<file path="src/rtl/mac_seq_divider.sv">
// Sequential unsigned restoring divider: NW-bit dividend by DW-bit divisor, one quotient bit per clock.
// Valid/ready handshake on both sides; divide-by-zero returns all-ones quotient with dbz set.
module mac_seq_divider #(
    parameter int NW = 22,
    parameter int DW = 8,
    parameter int CW = 5
) (
    input  logic          clk,
    input  logic          rst_n,
    input  logic          in_valid,
    output logic          in_ready,
    input  logic [NW-1:0] dividend,
    input  logic [DW-1:0] divisor,
    output logic          out_valid,
    input  logic          out_ready,
    output logic [NW-1:0] quotient,
    output logic [DW-1:0] remainder,
    output logic          dbz
);

    typedef enum logic [1:0] {
        S_IDLE,
        S_RUN,
        S_DONE
    } state_t;

    state_t        r_state;
    state_t        w_state_next;
    logic          w_accept;
    logic          w_last_step;

    logic [CW-1:0] r_cnt;
    logic [NW-1:0] r_q;
    logic [DW:0]   r_r;
    logic [DW-1:0] r_dvs;
    logic [NW-1:0] r_quot;
    logic [DW-1:0] r_rem;
    logic          r_dbz;

    logic [DW:0]   w_rs;
    logic          w_ge;
    logic [DW:0]   w_r_step;
    logic [NW-1:0] w_q_step;

    // One restoring step: shift the next dividend bit into the partial remainder, subtract if it fits.
    assign w_rs     = (DW+1)'({r_r, r_q[NW-1]});
    assign w_ge     = (w_rs >= {1'b0, r_dvs});
    assign w_r_step = w_ge ? (w_rs - {1'b0, r_dvs}) : w_rs;
    assign w_q_step = {r_q[NW-2:0], w_ge};
    assign w_last_step = (r_cnt == CW'(1));

    always_ff @(posedge clk or negedge rst_n) begin
        if (!rst_n) begin
            r_state <= S_IDLE;
        end else begin
            r_state <= w_state_next;
        end
    end

    always_comb begin
        w_state_next = r_state;
        in_ready     = 1'b0;
        out_valid    = 1'b0;
        w_accept     = 1'b0;
        case (r_state)
            S_IDLE: begin
                in_ready = 1'b1;
                if (in_valid) begin
                    w_accept     = 1'b1;
                    w_state_next = (divisor == '0) ? S_DONE : S_RUN;
                end
            end
            S_RUN: begin
                if (w_last_step) begin
                    w_state_next = S_DONE;
                end
            end
            S_DONE: begin
                out_valid = 1'b1;
                if (out_ready) begin
                    w_state_next = S_IDLE;
                end
            end
            default: begin
                w_state_next = S_IDLE;
            end
        endcase
    end

    // Result registers are written only on entry to DONE so they hold across IDLE and RUN.
    always_ff @(posedge clk or negedge rst_n) begin
        if (!rst_n) begin
            r_cnt  <= '0;
            r_q    <= '0;
            r_r    <= '0;
            r_dvs  <= '0;
            r_quot <= '0;
            r_rem  <= '0;
            r_dbz  <= 1'b0;
        end else if (w_accept) begin
            r_q   <= dividend;
            r_dvs <= divisor;
            r_r   <= '0;
            r_cnt <= CW'(NW);
            if (divisor == '0) begin
                r_quot <= '1;
                r_rem  <= '0;
                r_dbz  <= 1'b1;
            end
        end else if (r_state == S_RUN) begin
            r_q   <= w_q_step;
            r_r   <= w_r_step;
            r_cnt <= r_cnt - CW'(1);
            if (w_last_step) begin
                r_quot <= w_q_step;
                r_rem  <= w_r_step[DW-1:0];
                r_dbz  <= 1'b0;
            end
        end
    end

    assign quotient  = r_quot;
    assign remainder = r_rem;
    assign dbz       = r_dbz;

endmodule

</file>
<file path="config.mk">
export PLATFORM = ihp-sg13g2
export DESIGN_NAME = mac_seq_divider
export DESIGN_NICKNAME = d
export VERILOG_FILES = /design/src/rtl/mac_seq_divider.sv
export SDC_FILE = /design/constraint.sdc
export NUM_CORES = 1
export LEC_CHECK = 0
export ABC_AREA = 1
export BUFFER_PORTS_ARGS = -buffer_cell sg13g2_buf_2
export CAP_MARGIN = 40
export CORE_ASPECT_RATIO = 0.7
export CORE_UTILIZATION = 50
export CTS_CLUSTER_SIZE = 7
export DETAILED_ROUTE_END_ITERATION = 6
export HOLD_SLACK_MARGIN = 0.05
export PLACE_DENSITY = 0.74
export SYNTH_ARGS = -nofsm -noshare
export SYNTH_HDL_FRONTEND = slang
export SYNTH_SLANG_ARGS = --single-unit
</file>
<file path="constraint.sdc">
create_clock -name clk -period 1.6 [get_ports clk]
set_input_delay 0.32 -clock clk [delete_from_list [all_inputs] [get_ports clk]]
set_output_delay 0.32 -clock clk [all_outputs]
set_load 0.005 [all_outputs]
</file>
-- Word-level counts from Yosys, hierarchy flattened
Cells that the tools add are included.
- register bits after elaboration: 76
- bits in latches: 0
- bits in writable memories: 0
- ROM bits: 0
- input bits: 34
- word-level logic and storage cells: 52
- memories kept: 0
- $add $sub $neg: 2
- multiply operators: 0
- divide/modulo/power cells: 0
- magnitude comparators: 1
- eq/ne operators: 7
- shift operators: 0
- multiplexer cells: 28
- bitwise logic cells: 0
- reductions and logical operators: 6
- operator list (kind ; number):
    2-to-1 mux 22 bit ; 6
    2-to-1 mux 8 bit ; 7
    2-to-1 mux 5 bit ; 2
    >= comparator 9 x 8 -> 1 bit ; 1
    logical NOT 8 bit ; 1
    2-to-1 mux 1 bit ; 8
    2-to-1 mux 2 bit ; 4
    subtractor 8 bit ; 1
    inequality test 2 bit, second input constant ; 3
    one-hot mux 2 bit (3 select lines) ; 1
    AND reduction 3 bit ; 2
    == test 5 x 1 -> 1 bit, second input constant ; 1
    subtractor 5 x 1 -> 5 bit, second input constant ; 1
    nonzero test 2 bit ; 2
    == test 2 x 1 -> 1 bit, second input constant ; 1
    == test 2 bit, second input constant ; 1
    logical NOT 2 bit ; 1
    inequality test 2 x 1 -> 1 bit, second input constant ; 1

-- Logic depth before layout (Yosys ltp)
Gate-level depths: netlist of the first run.
- word-level depth: 5
- mapped depth: 18
- mapped depth without buffers: 18

-- Least setup slack after synthesis of the first run
Ideal clock, no wire load.
- path kind: register to register
- start: register r_dvs[0]
- end: register r_r[2]
- data arrival time: 1.269 ns
- setup slack: 0.213 ns
- cell stages (with the launch flop): 19
- period minus slack after synthesis: 1.387 ns
- cells stage by stage: dfrbpq_1 -> inv_2 -> nor2_2 -> o21ai_1 -> nand2_2 -> nand2_2 -> nand2_2 -> nand2_2 -> nand2_2 -> nand2_2 -> nand2_2 -> nand3_1 -> nand3_1 -> nand2_2 -> nor2_2 -> nand2_1 -> nand2_1 -> nand2_1 -> nand2_1
- longest elaborated chain between the ends: 4
- ends and longest elaborated chain (what ; RTL line ; RTL):
    start, declared ; 35 ; logic [DW-1:0] r_dvs;
    start signal, assigned ; 102 ; r_dvs <= divisor;
    subtractor 8 bit or >= comparator 9 x 8 -> 1 bit (tied branches) ; 48, 47 ;
    2-to-1 mux 8 bit * ; 48 ; assign w_r_step = w_ge ? (w_rs - {1'b0, r_dvs}) : w_rs;
    2-to-1 mux 8 bit * ; 110 ; end else if (r_state == S_RUN) begin
    2-to-1 mux 8 bit * ; 100 ; end else if (w_accept) begin
    end signal, assigned ; 112 ; r_r <= w_r_step;
    end, declared ; 34 ; logic [DW:0] r_r;
Mark *: on every way between the ends. The rest lies on a longest branch, timed or not. The select of a mux whose other input is x is not followed.
A chain may end at the register's enable or synchronous reset.

-- Worst setup path in the final report of the first run
- start: register r_dvs[1]
- end: register r_r[3]
Same word-level chain as after synthesis.

==> results of run 1 <==
-- through the flow --
step	total power, mW	cells
3_5_place_dp	6.12	480
3_3_place_gp	6.04	480
6_report	7.65	527
4_1_cts	7.38	501
2_1_floorplan	5.29	383
5_1_grt	8.10	527
-- Yosys cell counts --
cell type and count:
nand2_1 88, dfrbpq_1 76, nor2_1 42, a21oi_1 34, o21ai_1 32, nand2b_1 21
mux2_1 17, buf_1 16, inv_1 16, nand2_2 8, xnor2_1 7, nand3_1 6
nand4_1 4, or2_1 3, inv_2 2, nor2_2 2, nor3_1 2, nor4_1 2
a21o_1 1, a221oi_1 1, nand3b_1 1, nor2b_1 1, xor2_1 1
-- state kept, by name, indices dropped and copies added (netlist names) --
register	cells
dbz	1
quotient	22
r_cnt	5
r_dvs	8
r_q	22
r_r	8
r_state	2
remainder	8
-- report_power, final --
group | switching, mW | internal (mW)
sequential | 0.294 | 3.70
combinational | 1.28 | 1.13
clock | 0.500 | 0.760
-- layout make-up --
class / count / area share
Clock buffer: 17 / 0.0492
Clock inverter: 4 / 0.00273
Inverter: 18 / 0.0130
Multi-Input combinational cell: 273 / 0.316
Sequential cell: 76 / 0.468
Timing Repair Buffer: 139 / 0.151
-- kinds of logic (layout without fill, tap and decap cells) --
| logic type | count (synthesis) | after routing | share of synthesized area |
|---|---|---|---|
| compound gates | 68 | 68 | 0.0975 |
| xor+xnor | 8 | 8 | 0.0181 |
| buf+inv | 34 | 178 | 0.0339 |
| flops | 76 | 76 | 0.580 |
| mux | 17 | 17 | 0.0480 |
| simple gates | 180 | 180 | 0.223 |
-- final timing paths --
kind                              start           end  slack, ns
setup / recovery               r_dvs[1]        r_r[3]       0.02
hold / removal                 in_valid    r_state[0]       0.17
setup reg to reg               r_dvs[1]        r_r[3]       0.02
hold reg to reg            remainder[5]  remainder[5]       0.29
max in group asynchronous         rst_n   quotient[5]       0.93
min in group asynchronous         rst_n  quotient[21]       0.23
-- layer usage --
metal | global-route usage | vias to the layer above | part of all wire
Metal5 | 0 | - | 0
Metal2 | 0.176 | 1353 | 0.51
Metal3 | 0.132 | 50 | 0.47
Metal4 | 0 | 0 | 0.023
Metal1 | - | 1595 | -
-- critical path: stages, from the launching register on --
cell and delay (ns):
dfrbpq_1 0.17, inv_2 0.04, nor2_2 0.03, o21ai_1 0.13, nand2_2 0.08, nand2_2 0.04
nand2_2 0.05, nand2_2 0.04, nand2_2 0.06, nand2_2 0.04, nand2_2 0.05, nand3_1 0.05
nand3_1 0.14, nand2_2 0.11, buf_1 0.09, nand4_1 0.12, nand2_1 0.11, nand2_1 0.07
nand2_1 0.03
-- repair_timing --
action | in CTS | in global routing
hold buffers | 0 | 0
endpoints found under the setup margin | 0 | 39
gates resized for setup | 0 | 15
setup buffers | 0 | 26
==> results.ini, run 1 <==
[timing]
post-route-period-util = 0.987
setup_violations = 0
min_period_ns = 1.58
slew_headroom = 0.910
drv_fanout = 1
final_hold_viol_count = 0
rsz0062_at_grt = yes
fin_skew_ns = 0.00489
max_freq_mhz = 633
worst_pin_slew_ns = 0.225
fin_tns_setup_ns = 0
whs_ns = 0.173
finalWorstSetupSlack_ns = 0.0207
final_max_slew_viol_count = 0

[logic_synthesis]
yosysWarnings = 1
ys_types = 23
ys_top_cells_by_area = dfrbpq_1 (58%), nand2_1 (9.9%), a21oi_1 (4.8%)
yosysTopAreaCell = dfrbpq_1
synth_fp_nets = 417
syn-cell-area_um2 = 6420
ys_seq_area_frac = 0.580
synth_top_area_share = 0.580
yosys_register_bits = 76
syn_inst = 383
syn_avg_cell_area_um2 = 16.8

[routing]
vias = 2998
dr_wl_metal4_um = 284
metal2_length_um = 6290
drt_iter0_markers = 211
antenna_left = 0
drc_errors = 0
routed-wl-metal3_um = 5870
wl_um = 12400
first_pass_iters = 4
wl_per_cell_um = 23.6
via_per_inst = 5.69

[die]
die_y_um = 130
die_area_um2 = 22100
tap_cells = 0
fp.dieW_um = 170
rows = 24
num_io_pins = 67
initial_core_util = 0.525
fp.coreArea_um2 = 12200

[cts]
cts_buffers = 17
clock-sinks = 76
cts_tree = built
cts_root_buffer = buf_4
clock_latency_ns = 0.33
htree_num_levels = 4
clkSlewWorstSetupHoldPaths_ns = 0.03
clock_path_buffers = 2

[global_route]
grt-ovfl-total = 0
grt_pass1_vias = 3059
grtUsageTotal = 0.0761
grt_max_degree = 17
grt_antenna_before_repair = 0
grt_pass1_wl_um = 19200

[power_and_ir_drop]
ir_drop_mv = 12.6
leakage_nw = 314
p_per_area_nw_per_um2 = 961

[placement]
port_buffers = 66
place_area_um2 = 7300
gp_congestion = 0.508
place_ws_ns = 0.0412
hpwl_um = 9400

[critical_path]
worst_setup_path_start_kind = register
end_kind = register
arrival_ns = 1.79
worst-r2r-cell-count = 18
worst_ep_required_time_ns = 1.82
crit_fanout = 6
critPathKind = register to register

[final_layout]
multi_input_area_um2 = 2520
diodes = 0
utilization = 0.651
seq_area_um2 = 3730
drive_gt1_frac = 0.233
nets = 559
fillers = 636
final_cell_area_um2 = 7970
syn_to_final_growth_pct = 24.1
final_cell_mix = nand2_1 (79), buf_2 (75), dfrbpq_1 (73)
layout_commonest_cell = nand2_1

[run]
drv_cap = 0

[status]
violations = fanout limit
status = finished, violations left

[min_path]
hold_class = input pin to register
holdPathStages = 3

Note: power is estimated with default switching activity, not from simulation.
==> inputs of run 2 (changes only) <==
--- a/config.mk
+++ b/config.mk
@@ -6,7 +6,7 @@
 export NUM_CORES = 1
 export LEC_CHECK = 0
 export ABC_AREA = 1
-export BUFFER_PORTS_ARGS = -buffer_cell sg13g2_buf_2
+export BUFFER_PORTS_ARGS = -buffer_cell sg13g2_buf_4
 export CAP_MARGIN = 40
 export CORE_ASPECT_RATIO = 0.7
 export CORE_UTILIZATION = 50
==> results.ini, run 2 (synthesis results as in run 1) <==
[status]
status = finished, violations left
violations = fanout limit

[die]
fp.dieW_um = 170  ; unchanged
die_y_um = 130  ; unchanged
initial_core_util = 0.525  ; unchanged
fp.coreArea_um2 = 12200  ; unchanged
num_io_pins = 67  ; unchanged
rows = 24  ; unchanged
die_area_um2 = 22100  ; unchanged
tap_cells = 0  ; unchanged

[cts]
clock_latency_ns = 0.33  ; about the same
clock-sinks = 76  ; unchanged
cts_root_buffer = buf_4
cts_tree = built
htree_num_levels = 4  ; unchanged
clkSlewWorstSetupHoldPaths_ns = 0.03  ; about the same
clock_path_buffers = 2  ; unchanged
cts_buffers = 17  ; unchanged

[critical_path]
crit_fanout = 8  ; +2
critPathKind = register to register
worst_ep_required_time_ns = 1.81  ; about the same
worst_setup_path_start_kind = register
arrival_ns = 1.79  ; about the same
end_kind = register

[final_layout]
diodes = 0  ; unchanged
nets = 546  ; -2.3%
drive_gt1_frac = 0.241  ; +0.00785
final_cell_area_um2 = 8240  ; +3.4%
fillers = 591  ; -7.1%
syn_to_final_growth_pct = 28.3
final_cell_mix = nand2_1 (75), dfrbpq_1 (74), buf_4 (67)
layout_commonest_cell = nand2_1

[global_route]
grtUsageTotal = 0.0757  ; -0.000490
grt-ovfl-total = 0  ; unchanged
grt_pass1_wl_um = 19100  ; -0.30%
grt_max_degree = 17  ; unchanged
grt_pass1_vias = 3134  ; +2.5%
grt_antenna_before_repair = 0  ; unchanged

[routing]
first_pass_iters = 4  ; unchanged
drc_errors = 0  ; unchanged
via_per_inst = 5.84  ; +2.6%
wl_per_cell_um = 24.0  ; +1.5%
drt_iter0_markers = 150  ; -29%
vias = 3001  ; +0.10%
antenna_left = 0  ; unchanged
wl_um = 12300  ; -1.0%

[placement]
gp_congestion = 0.505  ; -0.69%
hpwl_um = 9360  ; -0.36%
place_area_um2 = 7640  ; +4.6%
port_buffers = 66  ; unchanged

[timing]
whs_ns = 0.173  ; +0.000281 ns
drv_fanout = 1  ; unchanged
rsz0062_at_grt = yes
min_period_ns = 1.57  ; -0.00702 ns
setup_violations = 0  ; unchanged
final_max_slew_viol_count = 0  ; unchanged
post-route-period-util = 0.983  ; -0.00438
fin_skew_ns = 0.00267  ; -0.00222 ns
slew_headroom = 0.886  ; -0.0243
final_hold_viol_count = 0  ; unchanged
max_freq_mhz = 636  ; +0.45%
worst_pin_slew_ns = 0.285  ; +0.0608 ns

[power_and_ir_drop]
p_per_area_nw_per_um2 = 930  ; -3.1%
ir_drop_mv = 9.13  ; -27%
power.total_mw = 7.67  ; +0.17%
leakage_nw = 312  ; -0.61%

[min_path]
hold_class = input pin to register

[run]
drv_cap = 0  ; unchanged

[run 2: path summary, 6_finish.rpt]
path / cells after the start / to / slack [ns] / start
max: 18 / remainder[7] / 0.03 / r_dvs[0]
min: 3 / r_dvs[2] / 0.17 / divisor[2]
max reg2reg: 18 / remainder[7] / 0.03 / r_dvs[0]
min reg2reg: 2 / r_q[20] / 0.29 / r_q[20]
max in group asynchronous: 3 / quotient[4] / 0.90 / rst_n
min in group asynchronous: 1 / quotient[20] / 0.19 / rst_n
[run 2: what timing repair did]
action	in CTS	in global routing
cloned	0	0
gates resized for setup	0	19
setup buffers	3	15
hold buffers	0	0
pin swaps	1	7
endpoints found under the setup margin	15	18
[run 2: layer usage]
layer | GRT usage | up-vias | routed length, um
Metal3 | 0.137 | 53 | 5970
Metal1 | - | 1571 | -
Metal4 | 0 | 0 | 193
Metal2 | 0.168 | 1377 | 6150
Metal5 | 0 | - | 0
[run 2: final cells by class]
class,count,area [um2],area share
Clock inverter,4,21.8,0.00264
Clock buffer,17,392,0.0476
Inverter,18,105,0.0128
Sequential cell,76,3730,0.452
Multi-Input combinational cell,273,2540,0.308
Timing Repair Buffer,126,1460,0.177
[run 2: report_power, final]
group	switching [mW]	internal, mW
combinational	1.24	1.16
sequential	0.319	3.69
clock	0.501	0.760
total	2.06	5.61
[run 2: per-stage QoR]
stage / setup TNS (ns) / utilization / instances / worst slack [ns]
finish: 0 / 0.673 / 514 / 0.0278
global placement: 0 / 0.624 / 476 / 0.0988
floorplan: 0 / - / 383 / 0.213
CTS: 0 / 0.660 / 500 / 0.0152
global route: -1.48 / 0.673 / 514 / -0.122
detailed placement: -0.0929 / 0.624 / 476 / -0.0184
[run 2: critical path: stages (launching register included)]
cell      delay (ns)
dfrbpq_2        0.20
inv_4           0.03
nor2_2          0.07
o21ai_1         0.09
nand2_2         0.05
nand2_2         0.06
nand2_2         0.04
nand2_2         0.06
nand2_2         0.04
nand2_2         0.06
nand2_2         0.04
nand3_1         0.11
nand3_1         0.09
nand2_2         0.09
nor2_2          0.18
nand2_1         0.09
nand2_1         0.08
nand2_1         0.06
nand2_1         0.03
==> inputs of run 3 (changes only) <==
==> constraint.sdc (replaced) <==
create_clock -name clk -period 1.9 [get_ports clk]
set_input_delay 0.38 -clock clk [delete_from_list [all_inputs] [get_ports clk]]
set_output_delay 0.38 -clock clk [all_outputs]
set_load 0.005 [all_outputs]
==> results.ini, run 3 (synthesis results as in run 1) <==
[run]
drv_cap = 0  ; unchanged

[global_route]
grt-ovfl-total = 0  ; unchanged
grtUsageTotal = 0.0765  ; +0.000892
grt_antenna_before_repair = 0  ; unchanged
grt_pass1_wl_um = 19300  ; +1.2%
grt_max_degree = 17  ; unchanged
grt_pass1_vias = 3118  ; -0.51%

[timing]
slew_headroom = 0.904  ; +0.0183
rsz0062_at_grt = no
fin_tns_setup_ns = 0  ; unchanged
max_freq_mhz = 587  ; -7.7%
fin_skew_ns = 0.00327  ; +0.000599 ns
setup_violations = 0  ; unchanged
drv_fanout = 1  ; unchanged
worst_pin_slew_ns = 0.240  ; -0.0458 ns
min_period_ns = 1.70  ; +0.132 ns
post-route-period-util = 0.897  ; -0.0857
final_max_slew_viol_count = 0  ; unchanged
final_hold_viol_count = 0  ; unchanged

[power_and_ir_drop]
p_per_area_nw_per_um2 = 784  ; -16%
leakage_nw = 321  ; +2.8%
ir_drop_mv = 28.1  ; +210%

[die]
fp.coreArea_um2 = 12200  ; unchanged
num_io_pins = 67  ; unchanged
fp.dieW_um = 170  ; unchanged
die_area_um2 = 22100  ; unchanged
initial_core_util = 0.525  ; unchanged
rows = 24  ; unchanged
die_y_um = 130  ; unchanged
tap_cells = 0  ; unchanged

[final_layout]
drive_gt1_frac = 0.196  ; -0.0449
layout_commonest_cell = nand2_1
nets = 526  ; -3.7%
layout.cells.non_filler = 494  ; -3.9%
final_cell_mix = nand2_1 (88), dfrbpq_1 (76), buf_4 (67)
utilization = 0.651  ; -0.0221
syn_to_final_growth_pct = 24.1
diodes = 0  ; unchanged

[cts]
clock-sinks = 76  ; unchanged
cts_hold_buffers = 0  ; unchanged
ctsResizeCount = 0  ; unchanged
cts_root_buffer = buf_4
cts_tree = built
cts_setup_buffers = 0  ; -3
clock_latency_ns = 0.33  ; about the same
clock_path_buffers = 2  ; unchanged
clkSlewWorstSetupHoldPaths_ns = 0.03  ; about the same
htree_num_levels = 4  ; unchanged
cts_buffers = 17  ; unchanged

[critical_path]
worst-r2r-cell-count = 17  ; -1
worst_ep_required_time_ns = 2.11  ; +0.30 ns
critPathKind = register to register
crit_chain = nor2_1, o21ai_1, nand2_2, nand2_2, nand2_2, nand2_2, nand2_2, nand2_2, nand2_2, nand3_1, nand3_1, nand2_2, nor2_2, nand2_1, nand2_1, nand2_1, nand2_1
worst_setup_path_start_kind = register
max_stage_delay_ns = 0.21  ; about the same
end_kind = register
cp_common_cell = nand2_2
slowest_stage = dfrbpq_1
arrival_ns = 1.92  ; +0.13 ns
crit_fanout = 8  ; unchanged

[placement]
gp_congestion = 0.509  ; +0.83%
port_buffers = 66  ; unchanged
hpwl_um = 9310  ; -0.53%
dpl.cell_count = 473  ; -0.63%

[routing]
first_pass_iters = 4  ; unchanged
drc_errors = 0  ; unchanged
vias = 2875  ; -4.2%
antenna_left = 0  ; unchanged
via_per_inst = 5.82  ; -0.32%
wl_per_cell_um = 24.0  ; +0.24%
wl_um = 11900  ; -3.7%
drt_iter0_markers = 112  ; -25%

[status]
status = finished, violations left
violations = fanout limit

[min_path]
holdPathStages = 3  ; unchanged
hold_class = input pin to register

==> run 3: cell types whose count changed in the layout (fill, tap and decap cells not counted) <==
| cell | delta |
|---|---|
| nand2_1 | +13 |
| nand2_2 | -13 |
| buf_1 | -10 |
| buf_2 | -7 |
| buf_8 | -3 |
| dfrbpq_1 | +2 |
| dfrbpq_2 | -2 |
| a21oi_1 | +1 |
| a21oi_2 | -1 |
| inv_2 | +1 |
| inv_4 | -1 |
| nor2_1 | +1 |
| nor2_2 | -1 |
==> run 3: per-layer routing <==
| layer | vias to the layer above | global-route usage | routed length, um |
|---|---|---|---|
| Metal5 | - | 0 | 17 |
| Metal3 | 49 | 0.132 | 5670 |
| Metal4 | 2 | 0 | 269 |
| Metal2 | 1291 | 0.178 | 5910 |
| Metal1 | 1533 | - | - |
==> run 3: final timing paths <==
check / start / endpoint / slack [ns]
hold reg to reg: r_q[2] / r_q[2] / 0.29
setup / recovery: r_r[0] / r_r[2] / 0.20
setup reg to reg: r_r[0] / r_r[2] / 0.20
hold / removal: in_valid / r_state[0] / 0.23
min in group asynchronous: rst_n / r_state[0] / 0.24
max in group asynchronous: rst_n / r_q[7] / 1.13
==> run 3: worst max-delay path: cells and delay by family (launching register included) <==
| kind | cells | cell delay (ns) |
|---|---|---|
| DFF | 1 | 0.21 |
| and+or+nand+nor | 16 | 1.27 |
| AOI/OAI and AO/OA | 1 | 0.12 |
==> run 3: layout make-up <==
cell class / instances / area [um2]
multi-input combinational: 273 / 2480
inverter: 18 / 102
timing repair buffer: 106 / 1250
clock buffer: 17 / 392
sequential: 76 / 3720
clock inverter: 4 / 21.8
fill: 612 / 4270
==> run 3: report_power, final <==
group	internal [mW]	switching, mW
Combinational	0.866	0.953
Clock	0.640	0.418
Sequential	3.11	0.265
==> run 3: stage by stage <==
step	total power, mW	hold slack (ns)	worst slack (ns)	cell area [um2]
after global placement	5.16	0.278	0.287	7560
final	6.25	0.232	0.196	7970
after CTS	6.29	0.219	0.197	7970
after global routing	6.63	0.214	0.0104	7970
after detailed placement	5.22	0.281	0.211	7560
after floorplan	4.45	0.266	0.513	6420
